**src/rtl/sht30_measure_ctrl_if.sv**
```systemverilog
// sht30_measure_ctrl_if: byte-level I2C op request/response channel (cmd_* requests, rsp_* completions)
interface sht30_measure_ctrl_if;
  logic       cmd_valid;
  logic       cmd_ready;
  logic [2:0] cmd_op;
  logic [7:0] cmd_data;
  logic       rsp_valid;
  logic [7:0] rsp_data;
  logic       rsp_nack;
  modport master(output cmd_valid, cmd_op, cmd_data, input cmd_ready, rsp_valid, rsp_data, rsp_nack);
  modport slave(input cmd_valid, cmd_op, cmd_data, output cmd_ready, rsp_valid, rsp_data, rsp_nack);
endinterface

```
**src/rtl/sht30_measure_ctrl.sv**
```systemverilog
// sht30_measure_ctrl: SHT30 single-shot sequencer (clk_50M/rst, start/auto_en triggers, bus op channel, busy, raw words, data/error strobes)
module sht30_measure_ctrl #(
  parameter logic [6:0]  I2C_ADDR      = 7'h44,
  parameter logic [15:0] MEAS_CMD      = 16'h2400,
  parameter int          WAIT_CYCLES   = 800000,
  parameter int          PERIOD_CYCLES = 50000000,
  parameter int          RSP_TIMEOUT   = 100000
) (
  input  logic                        clk_50M,
  input  logic                        rst,
  input  logic                        start,
  input  logic                        auto_en,
  sht30_measure_ctrl_if.master        bus,
  output logic                        busy,
  output logic [15:0]                 temp_raw,
  output logic [15:0]                 hum_raw,
  output logic                        data_valid,
  output logic                        crc_err,
  output logic                        nack_err,
  output logic                        timeout_err
);
  typedef enum logic [3:0] {IDLE, W_START, W_ADDR, W_CMDH, W_CMDL, W_STOP, WAIT, R_START, R_ADDR, R_BYTE, R_STOP, ABORT_STOP, DONE} state_t;
  localparam logic [2:0] OP_START = 3'd0, OP_WRITE = 3'd1, OP_RDA = 3'd2, OP_RDN = 3'd3, OP_STOP = 3'd4;
  state_t state, nxt;
  logic [2:0] idx, op;
  logic [7:0] wdata;
  logic [31:0] tmr, pcnt;
  logic [47:0] rbuf;
  logic out, is_wr, period_hit, crc_ok;
  function automatic logic [7:0] crc8(input logic [15:0] w);
    logic [7:0] c;
    c = 8'hFF;
    for (int i = 15; i >= 0; i--) c = (c[7] ^ w[i]) ? {c[6:0], 1'b0} ^ 8'h31 : {c[6:0], 1'b0};
    return c;
  endfunction
  assign busy = state != IDLE;
  assign period_hit = auto_en && pcnt == 32'(PERIOD_CYCLES - 1);
  assign is_wr = state == W_ADDR || state == W_CMDH || state == W_CMDL || state == R_ADDR;
  assign crc_ok = crc8(rbuf[47:32]) == rbuf[31:24] && crc8(rbuf[23:8]) == rbuf[7:0];
  always_comb begin
    op = (state == W_START || state == R_START) ? OP_START :
         (state == W_STOP || state == R_STOP || state == ABORT_STOP) ? OP_STOP :
         (state == R_BYTE) ? (idx == 3'd5 ? OP_RDN : OP_RDA) : OP_WRITE;
    wdata = state == W_ADDR ? {I2C_ADDR, 1'b0} :
            state == W_CMDH ? MEAS_CMD[15:8] :
            state == W_CMDL ? MEAS_CMD[7:0] :
            state == R_ADDR ? {I2C_ADDR, 1'b1} : 8'h00;
  end
  always_comb begin
    nxt = IDLE;
    case (state)
      W_START: nxt = W_ADDR;
      W_ADDR:  nxt = W_CMDH;
      W_CMDH:  nxt = W_CMDL;
      W_CMDL:  nxt = W_STOP;
      W_STOP:  nxt = WAIT;
      R_START: nxt = R_ADDR;
      R_ADDR:  nxt = R_BYTE;
      R_BYTE:  nxt = idx == 3'd5 ? R_STOP : R_BYTE;
      default: nxt = DONE;
    endcase
  end
  always_ff @(posedge clk_50M) begin
    if (rst) begin
      state <= IDLE;
      idx <= '0;
      out <= 1'b0;
      tmr <= '0;
      pcnt <= '0;
      rbuf <= '0;
      bus.cmd_valid <= 1'b0;
      bus.cmd_op <= '0;
      bus.cmd_data <= '0;
      temp_raw <= '0;
      hum_raw <= '0;
      data_valid <= 1'b0;
      crc_err <= 1'b0;
      nack_err <= 1'b0;
      timeout_err <= 1'b0;
    end else begin
      data_valid <= 1'b0;
      crc_err <= 1'b0;
      nack_err <= 1'b0;
      timeout_err <= 1'b0;
      if (auto_en) pcnt <= period_hit ? '0 : pcnt + 32'd1;
      if (state == IDLE) begin
        if (start || period_hit) begin
          state <= W_START;
          idx <= '0;
        end
      end else if (state == WAIT) begin
        tmr <= tmr + 32'd1;
        if (tmr == 32'(WAIT_CYCLES - 1)) state <= R_START;
      end else if (state == DONE) begin
        state <= IDLE;
      end else if (!out && !bus.cmd_valid) begin
        bus.cmd_valid <= 1'b1;
        bus.cmd_op <= op;
        bus.cmd_data <= wdata;
      end else if (bus.cmd_valid) begin
        if (bus.cmd_ready) begin
          bus.cmd_valid <= 1'b0;
          out <= 1'b1;
          tmr <= '0;
        end
      end else if (bus.rsp_valid) begin
        out <= 1'b0;
        tmr <= '0;
        if (is_wr && bus.rsp_nack) state <= ABORT_STOP;
        else begin
          state <= nxt;
          if (state == R_BYTE) begin
            rbuf <= {rbuf[39:0], bus.rsp_data};
            idx <= idx + 3'd1;
          end
          if (state == R_STOP) begin
            if (crc_ok) begin
              temp_raw <= rbuf[47:32];
              hum_raw <= rbuf[23:8];
              data_valid <= 1'b1;
            end else crc_err <= 1'b1;
          end
          if (state == ABORT_STOP) nack_err <= 1'b1;
        end
      end else if (tmr == 32'(RSP_TIMEOUT - 1)) begin
        out <= 1'b0;
        timeout_err <= 1'b1;
        state <= DONE;
      end else tmr <= tmr + 32'd1;
    end
  end
endmodule
```
**src/flat_wrapper.sv**
```systemverilog
// flat-port wrapper written by rule: the top's interface ports become plain ports
module sht30_measure_ctrl_flat 
#(
  parameter logic [6:0]  I2C_ADDR      = 7'h44,
  parameter logic [15:0] MEAS_CMD      = 16'h2400,
  parameter int          WAIT_CYCLES   = 800000,
  parameter int          PERIOD_CYCLES = 50000000,
  parameter int          RSP_TIMEOUT   = 100000
)
  (clk_50M, rst, start, auto_en, busy, temp_raw, hum_raw, data_valid, crc_err, nack_err, timeout_err, bus_cmd_valid, bus_cmd_op, bus_cmd_data, bus_cmd_ready, bus_rsp_valid, bus_rsp_data, bus_rsp_nack);
  sht30_measure_ctrl_if bus_i ();
  input  logic clk_50M;
  input  logic rst;
  input  logic start;
  input  logic auto_en;
  output logic busy;
  output logic [15:0] temp_raw;
  output logic [15:0] hum_raw;
  output logic data_valid;
  output logic crc_err;
  output logic nack_err;
  output logic timeout_err;
  output wire logic [$bits(bus_i.cmd_valid)-1:0] bus_cmd_valid;
  output wire logic [$bits(bus_i.cmd_op)-1:0] bus_cmd_op;
  output wire logic [$bits(bus_i.cmd_data)-1:0] bus_cmd_data;
  input wire logic [$bits(bus_i.cmd_ready)-1:0] bus_cmd_ready;
  input wire logic [$bits(bus_i.rsp_valid)-1:0] bus_rsp_valid;
  input wire logic [$bits(bus_i.rsp_data)-1:0] bus_rsp_data;
  input wire logic [$bits(bus_i.rsp_nack)-1:0] bus_rsp_nack;
  assign bus_cmd_valid = bus_i.cmd_valid;
  assign bus_cmd_op = bus_i.cmd_op;
  assign bus_cmd_data = bus_i.cmd_data;
  assign bus_i.cmd_ready = bus_cmd_ready;
  assign bus_i.rsp_valid = bus_rsp_valid;
  assign bus_i.rsp_data = bus_rsp_data;
  assign bus_i.rsp_nack = bus_rsp_nack;
  sht30_measure_ctrl #(.I2C_ADDR(I2C_ADDR), .MEAS_CMD(MEAS_CMD), .WAIT_CYCLES(WAIT_CYCLES), .PERIOD_CYCLES(PERIOD_CYCLES), .RSP_TIMEOUT(RSP_TIMEOUT)) u_core (.clk_50M(clk_50M), .rst(rst), .start(start), .auto_en(auto_en), .bus(bus_i), .busy(busy), .temp_raw(temp_raw), .hum_raw(hum_raw), .data_valid(data_valid), .crc_err(crc_err), .nack_err(nack_err), .timeout_err(timeout_err));
endmodule
```
**config.mk**
```make
export PLATFORM = asap7
export DESIGN_NAME = sht30_measure_ctrl_flat
export DESIGN_NICKNAME = d
export VERILOG_FILES = /design/src/rtl/sht30_measure_ctrl_if.sv /design/src/rtl/sht30_measure_ctrl.sv /design/src/flat_wrapper.sv
export SDC_FILE = /design/constraint.sdc
export NUM_CORES = 1
export LEC_CHECK = 0
export BUFFER_PORTS_ARGS = -buffer_cell BUFx2_ASAP7_75t_R
export CAP_MARGIN = 5
export CORE_ASPECT_RATIO = 0.75
export CORE_MARGIN = 1.5
export CORE_UTILIZATION = 40
export CORNER = BC
export DETAILED_ROUTE_END_ITERATION = 8
export GPL_TIMING_DRIVEN = 1
export SLEW_MARGIN = 20
export SYNTH_ARGS = -nofsm -noshare
export SYNTH_HDL_FRONTEND = slang
export SYNTH_SLANG_ARGS = --single-unit
```
**constraint.sdc**
```tcl
# times in ps, capacitances in fF
create_clock -name clk_50M -period 875 [get_ports clk_50M]
set_input_delay 0 -clock clk_50M [delete_from_list [all_inputs] [get_ports clk_50M]]
set_output_delay 0 -clock clk_50M [all_outputs]
set_load 5 [all_outputs]
```
==> run summary, run 1 <==
RSZ-0062 raised after global routing: no
crit share post-route: 45.1%
clock buffer depth: 2
Core Box Area: 298 um2
total gr overflow: 0
Max VDD drop: 1770 uV
static leakage: 94.5 nW
Clk pin slew, worst setup/hold paths: 14 ps
post-synthesis cell type count: 31
CTS Sinks: 163
fillers: 1,481
sequential element share of the synthesized area: 39.1%
Crit. End Element: flip-flop
Total Wirelength: 2340 um
P&R area growth vs syn: 11.8%
pwr dens: 5560 nW/um2
CP required: 936 ps
synth warn: 1
status: finished, final reports clean
number of global-route vias before repair: 7,248
fin. max-slew vios: 0
Async SR Flop Fraction: 0%
GPL Wtd Cong: 0.553
initial drt markers: 189
library cell with the highest instance count after synthesis: DFFHQNx1
fraction of layout cells with a size suffix above 1: 41.6%
# nets final: 1,023
wire length per cell: 2.07 um
Hold Path Class: input port to flip-flop
Netlist Area Pre-Place: 121 um2
total of max-cap violations: 0
FF+latch count, synth: 163
area leader, netlist: DFFHQNx1
TNS Setup: 0 ps
crit path DAT: 455 ps
Initial Utilization: 40.7%
Crit-path slowest cell: OR4x1
GRT Util Overall: 6.81%
die width: 23.1 um
worst hold slack: 2.75 ps
crit start category: flip-flop
port bufs: 60
Finished Core Util: 45.5%
global-route wire length before repair: 3670 um
largest net degree at the start of global routing: 89
residual DRC count: 0
DPL Wire Length: 1580 um
clk root buf: BUFx4
CTS tree: built
drt pass-1 iters: 4
critical-path cell list: XNOR2x2 > XNOR2x2 > XNOR2x2 > XNOR2x2 > XNOR2x2 > OR3x1 > AND2x2 > OR4x1 > OR4x1 > OA211x2
# rows: 55
io pins: 64
crit path time final: 395 ps
mean area per synthesized cell: 0.132 um2
Vias: 8,222
Worst Path Max Fanout: 32
Clock Latency Late Sink: 65 ps
Setup CP Type: flip-flop to flip-flop
vias per inst: 7.27
Resized cells post-CTS: 0
Final ANT Viol Nets: 0
full die area: 418 um2
Synth area leaders: DFFHQNx1 (39%), XNOR2x2 (9.4%), OA211x2 (8.5%)
max_slew headroom: 25.3%
Die Ht: 18.1 um
Hold Vio Cnt, Final: 0
Crit path largest cell delay: 87 ps
Most common cell on crit path: XNOR2x2
Final setup viols: 0
H-tree depth: 4
Fmax: 2.53 GHz
CTS Buf Count: 17
Ant. Diodes: 0
Top FF cell, synth: DFFHQNx1
synth cell count leaders: DFFHQNx1 (163), INVx1 (106), OA211x2 (88), NAND2x1 (76), XNOR2x2 (71)
Post-Synthesis Cells: 919
worst slew pin tran: 239 ps
clk_skew: 4.82 ps
area share of the largest cell type after synthesis: 39.1%
-- critical path, delay by kind of cell (launching register included) --
kind             cells  cell delay [ps]
AND/OR/NAND/NOR      4              149
XOR/XNOR             5              140
AO/OA/AOI/OAI        1               49
flip-flops           1               46
-- cell type report --
cell class	count	area [um2]	share of cell area (%)
Tap cell	110	3.21	2.36
Multi-Input combinational cell	594	65.2	48.1
Inverter	109	4.83	3.56
Clock buffer	25	5.41	3.99
Timing Repair Buffer	120	8.76	6.46
Tie cell	3	0.131	0.0967
Clock inverter	7	0.612	0.451
Sequential cell	163	47.5	35.0
-- sequential cells by signal, summed over array words and instances (netlist names), 3 cells and up --
name / cells
u_core.state: 4
u_core.rbuf: 48
u_core.bus.cmd_op: 3
u_core.idx: 3
u_core.temp_raw: 16
u_core.bus.cmd_data: 3
u_core.hum_raw: 16
u_core.tmr: 32
u_core.pcnt: 32
-- power by group --
part	switching, W	leakage [nW]	internal (W)
clock network	0.000115	5.66	0.000180
registers	0.0000145	26.9	0.000296
logic	0.0000784	62.0	0.0000717
total	0.000208	94.5	0.000547
-- logic make-up (layout without fill, tap and decap cells) --
family / after synthesis / count (layout) / synth area share (%)
simple gates: 317 / 317 / 24.4
compound gates: 179 / 179 / 16.4
flops: 163 / 163 / 39.1
buf+inv: 161 / 261 / 7.10
xor+xnor: 98 / 98 / 12.9
other cells: 1 / 3 / 0.0360
-- what timing repair did --
item | in CTS | in global routing
hold buffers | 58 | 1
hold endpoints to repair | 34 | 1
setup buffers | 0 | 0
-- cell usage in the layout, fill, tap and decap left out, types with 4 or more instances in the layout --
cell type  synthesis  layout
OR2x2             28      28
INVx2              3       4
AO21x1            47      47
BUFx12             0       4
OR3x1             42      42
XOR2x2            27      27
INVx3              0       4
NAND3x1            6       6
AND4x1            11      10
AND5x1            11      11
BUFx2             51     119
AND2x2            43      43
DFFHQNx1         163     163
OA211x2           88      88
INVx1            106     105
AND3x1            45      45
XNOR2x2           71      71
NOR2x1            15      15
OA21x2            10      10
BUFx10             0      16
NAND2x1           76      76
AOI211x1           5       5
OR4x1             24      24
OR5x1             13      13
AO221x1            7       7
OAI21x1           12      12
-- metal layers --
layer | vias up | part of all wire [%] | global-route usage, % | routed length, um
M1 | 3314 | - | - | -
M2 | 4492 | 47 | 17.6 | 1090
M3 | 359 | 44 | 11.9 | 1030
M4 | 57 | 7.7 | 2.67 | 180
M5 | 0 | 1.5 | 1.34 | 36
M6 | 0 | 0 | 0 | 0
M7 | - | 0 | 0 | 0
-- through the flow --
stage	setup slack, ps	instance area (um2)	total power, W	instances
global placement	482	125	0.000462	1040
finish	480	136	0.000755	1131
floorplan	508	122	0.000444	921
CTS	483	136	0.000758	1130
global route	468	136	0.000774	1131
detailed placement	478	125	0.000460	1040
-- path summary, 6_finish.rpt --
path	startpoint	end	slack, ps	cells after the start
worst min-delay path	bus_rsp_data[2]	u_core.rbuf[2]	3	6
worst max-delay path	u_core.rbuf[46]	u_core.temp_raw[14]	480	10
worst min register to register	u_core.tmr[11]	u_core.tmr[11]	43	1
worst max register to register	u_core.rbuf[46]	u_core.temp_raw[14]	480	10
No activity file was read; power rests on OpenSTA's default activity.
==> run 2, diff against run 1 <==
--- a/config.mk
+++ b/config.mk
@@ -5,6 +5,7 @@
 export SDC_FILE = /design/constraint.sdc
 export NUM_CORES = 1
 export LEC_CHECK = 0
+export ABC_AREA = 1
 export BUFFER_PORTS_ARGS = -buffer_cell BUFx2_ASAP7_75t_R
 export CAP_MARGIN = 5
 export CORE_ASPECT_RATIO = 0.75
==> constraint.sdc (replaced) <==
# times in ps, capacitances in fF
create_clock -name clk_50M -period 375 [get_ports clk_50M]
set_input_delay 0 -clock clk_50M [delete_from_list [all_inputs] [get_ports clk_50M]]
set_output_delay 0 -clock clk_50M [all_outputs]
set_load 5 [all_outputs]
==> run summary, run 2 <==
status: finished, final reports clean
Ant. Diodes: 0 (unchanged)
residual DRC count: 0 (unchanged)
CTS Buf Count: 17 (unchanged)
Worst Path Max Fanout: 34 (+6.3%)
number of global-route vias before repair: 9,275 (+28%)
# nets final: 1,324 (+29%)
area leader, netlist: DFFHQNx1
area share of and/or/nand/nor cells after synthesis: 28.1% (+3.7 points)
WL M3: 1310 um (+27%)
sequential element share of the synthesized area: 32.5% (-6.6 points)
Worst Setup Slack, final: 24.3 ps (-456 ps)
fraction of layout cells with a size suffix above 1: 36.0% (-5.6 points)
CP required: 423 ps (-513 ps)
max_slew headroom: 54.9% (+30 points)
GRT Util Overall: 7.07% (+0.26 points)
clock buffer depth: 2 (unchanged)
most frequent cells in the layout: INVx1 (188), DFFHQNx1 (163), OA21x2 (122), BUFx2 (118), NOR2x1 (90)
post-CTS setup buffer count: 0 (unchanged)
# rows: 60 (+9.1%)
P&R area growth vs syn: 12.2%
DPL Wire Length: 2070 um (+31%)
final non-filler cell total: 1,442 (+27%)
Vias: 9,861 (+20%)
largest net degree at the start of global routing: 73 (-18%)
pwr dens: 13,600 nW/um2 (+140%)
synth cell count leaders: INVx1 (189), DFFHQNx1 (163), OA21x2 (122), NOR2x1 (90), NAND2x1 (86)
Largest regs: u_core.rbuf (48), u_core.pcnt (32), u_core.tmr (32)
Async SR Flop Fraction: 0% (unchanged)
Biggest register: u_core.rbuf
Setup CP Type: flip-flop to flip-flop
Crit. End Element: flip-flop
library cell with the highest instance count after synthesis: INVx1
synth warn: 1 (unchanged)
Final setup viols: 0 (unchanged)
Initial Utilization: 40.9% (+0.24 points)
most common cell after layout, fill and taps aside: INVx1
Clk pin slew, worst setup/hold paths: 11 ps (-3 ps)
TNS Setup: 0 ps (unchanged)
largest family of logic cells by synthesized area: simple AND/OR/NAND/NOR gates
XOR/XNOR share of the synthesized area: 8.24% (-4.7 points)
global-route wire length before repair: 4530 um (+23%)
routed wl M4: 148 um (-18%)
Max VDD drop: 6640 uV (+280%)
Top FF cell, synth: DFFHQNx1
fin. max-slew vios: 0 (unchanged)
drt pass-1 iters: 4 (unchanged)
hold_buf cts: 58 (unchanged)
crit path DAT: 398 ps (-57 ps)
FF+latch count, synth: 163 (unchanged)
Hold Path Class: input port to flip-flop
Netlist Area Pre-Place: 146 um2 (+20%)
H-tree depth: 4 (unchanged)
mean area per synthesized cell: 0.121 um2 (-8.1%)
die width: 25.1 um (+8.4%)
Resized cells post-CTS: 0 (unchanged)
placed insts: 1,352 (+30%)
total gr overflow: 0 (unchanged)
Adder-Cell Fraction of Synth Area: 0% (unchanged)
Synth area leaders: DFFHQNx1 (33%), OA21x2 (8.5%), XOR2x2 (6.7%)
initial drt markers: 194 (+2.6%)
Total Wirelength: 2800 um (+20%)
CTS Sinks: 163 (unchanged)
crit path time final: 351 ps (-43.8 ps)
GPL Wtd Cong: 0.574 (+3.9%)
Die Ht: 19.6 um (+8.1%)
DRT M2 WL: 1270 um (+16%)
CTS tree: built
vias per inst: 6.84 (-5.9%)
number of flip-flops in the largest register: 48 (unchanged)
area share of the largest cell type after synthesis: 32.5% (-6.6 points)
compound-cell area share of the yosys netlist: 22.7% (+6.3 points)
Fmax: 2.85 GHz (+13%)
post-synthesis cell type count: 34 (+9.7%)
total of max-cap violations: 0 (unchanged)
static leakage: 113 nW (+20%)
crit share post-route: 93.5% (+48 points)
full die area: 490 um2 (+17%)
port bufs: 60 (unchanged)
wire length per cell: 1.94 um (-6.2%)
RSZ-0062 raised after global routing: no
io pins: 64 (unchanged)
Clock Latency Late Sink: 62 ps (-4 ps)
crit start category: flip-flop
clk_skew: 6.36 ps (+1.55 ps)
Final Power: 0.00223 W (+200%)
clk root buf: BUFx8
Hold Vio Cnt, Final: 0 (unchanged)
worst slack, placed: 27.9 ps (-450 ps)
Final ANT Viol Nets: 0 (unchanged)
Post-Synthesis Cells: 1,203 (+31%)
worst slew pin tran: 144 ps (-94.6 ps)
Core Box Area: 357 um2 (+20%)
[run 2: layout make-up]
cell class,instances,area (um2)
Tie cell,3,0.131
Timing Repair Buffer,131,9.91
Multi-Input combinational cell,803,86.2
Tap cell,120,3.50
Clock inverter,9,1.09
Clock buffer,23,7.32
Sequential cell,163,47.5
Inverter,190,8.35
Fill cell,1826,193
[run 2: per-layer routing]
metal	vias to the layer above	part of all wire [%]	track usage, %
M3	304	47	13.7
M2	5392	45	17.3
M6	0	0	0
M1	4086	-	-
M5	0	2.7	1.65
M4	79	5.3	1.79
M7	-	0	0
[run 2: path summary, 6_finish.rpt]
kind                             end             from  cells after the start  slack (ps)
setup reg to reg  u_core.hum_raw[11]  u_core.rbuf[23]                     14          24
hold reg to reg       u_core.tmr[16]   u_core.tmr[16]                      1          40
setup / recovery  u_core.hum_raw[11]  u_core.rbuf[23]                     14          24
hold / removal        u_core.rbuf[3]  bus_rsp_data[3]                      6           3
[run 2: through the flow]
| stage | instance area, um2 | utilization (%) | hold slack [ps] |
|---|---|---|---|
| 2_1_floorplan | 146 | - | 5.57 |
| 3_3_place_gp | 151 | 42.4 | 17.2 |
| 3_5_place_dp | 151 | 42.4 | 17.3 |
| 4_1_cts | 164 | 46.0 | 0.191 |
| 5_1_grt | 164 | 46.0 | 0.727 |
| 6_report | 164 | 46.0 | 2.89 |
[run 2: kinds of logic after synthesis]
kind of cell	after synthesis
DFF	163
other	1
and+or+nand+nor	419
buffers and inverters	236
AOI/OAI and AO/OA	309
xor gates and xnor gates	75
[run 2: worst max-delay path, cell delays in order, from the launching register on]
cell	delay (ps)
DFFHQNx1	48
XOR2x2	32
XOR2x2	28
XOR2x2	32
XOR2x2	31
NAND2x2	13
NAND2x2	12
NOR2x1	14
NOR2x1	10
XOR2x2	27
NOR2x2	10
NAND3x2	16
BUFx6f	26
OAI21x1	16
NOR2x2	9
[run 2: report_power, final]
group | total (W) | internal, W | switching (W)
combinational | 0.000606 | 0.000253 | 0.000353
sequential | 0.000727 | 0.000703 | 0.0000241
clock | 0.000899 | 0.000583 | 0.000316
==> run 3, diff against run 2 <==
--- a/config.mk
+++ b/config.mk
@@ -5,9 +5,7 @@
 export SDC_FILE = /design/constraint.sdc
 export NUM_CORES = 1
 export LEC_CHECK = 0
-export ABC_AREA = 1
 export BUFFER_PORTS_ARGS = -buffer_cell BUFx2_ASAP7_75t_R
-export CAP_MARGIN = 5
 export CORE_ASPECT_RATIO = 0.75
 export CORE_MARGIN = 1.5
 export CORE_UTILIZATION = 40
==> run summary, run 3 (synthesis results as in run 1) <==
Clk pin slew, worst setup/hold paths: 12 ps (about the same)
Ant. Diodes: 0 (unchanged)
io pins: 64 (unchanged)
clock buffer depth: 2 (unchanged)
initial drt markers: 258 (+33%)
CP required: 431 ps (+8 ps)
crit path DAT: 414 ps (+15 ps)
Hold Vio Cnt, Final: 0 (unchanged)
number of global-route vias before repair: 7,613 (-18%)
Initial Utilization: 40.7% (-0.24 points)
number of flip-flops in the largest register: 48 (unchanged)
Resized cells post-CTS: 0 (unchanged)
total of max-cap violations: 0 (unchanged)
GPL Wtd Cong: 0.557 (-3.1%)
Fmax: 2.79 GHz (-2.2%)
fin. max-slew vios: 0 (unchanged)
CTS Sinks: 163 (unchanged)
fillers: 1,544 (-15%)
most frequent cells in the layout: DFFHQNx1 (163), BUFx2 (120), INVx1 (105), OA211x2 (88), NAND2x1 (76)
CTS tree: built
worst slack, placed: 12.5 ps (-15.4 ps)
residual DRC count: 0 (unchanged)
full die area: 418 um2 (-15%)
largest net degree at the start of global routing: 69 (-5.5%)
Finished Core Util: 46.1% (+0.11 points)
Worst Path Max Fanout: 4 (-88%)
Setup CP Type: flip-flop to flip-flop
register area: 47.5 um2 (unchanged)
max_slew headroom: 51.7% (-3.2 points)
TNS Setup: 0 ps (unchanged)
Worst Setup Slack, final: 16.6 ps (-7.75 ps)
# rows: 55 (-8.3%)
crit path time final: 358 ps (+7.75 ps)
DPL Wire Length: 1620 um (-22%)
CTS Buf Count: 17 (unchanged)
crit start category: flip-flop
Crit. End Element: flip-flop
fraction of layout cells with a size suffix above 1: 42.6% (+6.6 points)
# nets final: 1,043 (-21%)
pwr dens: 12,800 nW/um2 (-5.8%)
die width: 23.1 um (-7.8%)
vias per inst: 7.24 (+5.9%)
H-tree depth: 4 (unchanged)
Final ANT Viol Nets: 0 (unchanged)
area of the multi-input gates: 65.2 um2 (-24%)
GRT Util Overall: 6.99% (-0.086 points)
P&R area growth vs syn: 13.2%
worst slew pin tran: 155 ps (+10.4 ps)
clk root buf: BUFx4
global-route wire length before repair: 3780 um (-17%)
Max VDD drop: 3620 uV (-46%)
Total Wirelength: 2370 um (-16%)
wire length per cell: 2.06 um (+6.0%)
clk_skew: 5.14 ps (-1.23 ps)
Final setup viols: 0 (unchanged)
Biggest register: u_core.rbuf
Hold Path Class: input port to flip-flop
Core Box Area: 298 um2 (-16%)
Largest regs: u_core.rbuf (48), u_core.pcnt (32), u_core.tmr (32)
status: finished, final reports clean
drt pass-1 iters: 3 (-1)
static leakage: 97.4 nW (-14%)
Clock Latency Late Sink: 66 ps (+4 ps)
Vias: 8,321 (-16%)
Die Ht: 18.1 um (-7.5%)
most common cell after layout, fill and taps aside: DFFHQNx1
crit share post-route: 95.6% (+2.1 points)
total gr overflow: 0 (unchanged)
port bufs: 60 (unchanged)
RSZ-0062 raised after global routing: no
run 3: cell type report:
cell class              instances  area share (%)
clock buffers                  26            4.02
flip-flops and latches        163            34.6
repair buffers                140            7.74
tie cells                       3          0.0955
multi-input cells             594            47.5
well taps                     110            2.33
inverters                     109            3.51
clock inverters                 4           0.233
run 3: timing repair:
action | in CTS | in global routing
setup buffers | 0 | 0
endpoints found under the setup margin | 0 | 0
endpoints found under the hold margin | 31 | 0
hold buffers | 58 | 0
run 3: path summary, 6_finish.rpt:
kind                                      from              to  slack, ps  cells past startpoint
worst min register to register  u_core.tmr[11]  u_core.tmr[11]         43                      1
worst max register to register   u_core.tmr[3]  u_core.tmr[29]         17                     10
worst max-delay path             u_core.tmr[3]  u_core.tmr[29]         17                     10
worst min-delay path              bus_rsp_nack  u_core.crc_err          4                      6
run 3: worst max-delay path, stage by stage (launching register included):
cell      delay, ps
DFFHQNx1         46
OR5x1            41
OR4x1            33
OR5x1            41
OR5x1            37
OR4x1            36
OR5x1            37
BUFx3            17
OR3x1            22
XOR2x2           24
AND2x2           14
run 3: layer usage:
layer / global-route usage, % / routed length, um / vias up
M7: 0 / 0 / -
M6: 0 / 0 / 0
M5: 1.59 / 45 / 0
M4: 2.15 / 146 / 61
M3: 12.9 / 1080 / 336
M2: 17.5 / 1100 / 4572
M1: - / - / 3352
run 3: power by group:
part	total, W	leakage, nW	switching (W)	internal (W)
clock	0.000676	5.52	0.000256	0.000419
sequential	0.000708	26.9	0.0000169	0.000691
combinational	0.000378	65.0	0.000201	0.000177
run 3: per-stage QoR:
stage                     total power [W]  instance area (um2)  std cells  hold slack (ps)
after floorplan                   0.00104                  122        921             9.46
after global placement            0.00109                  127       1061             22.5
after detailed placement          0.00108                  127       1061             22.6
after CTS                         0.00177                  137       1149            0.812
after global routing              0.00181                  137       1149             1.14
final                             0.00176                  137       1149             4.26
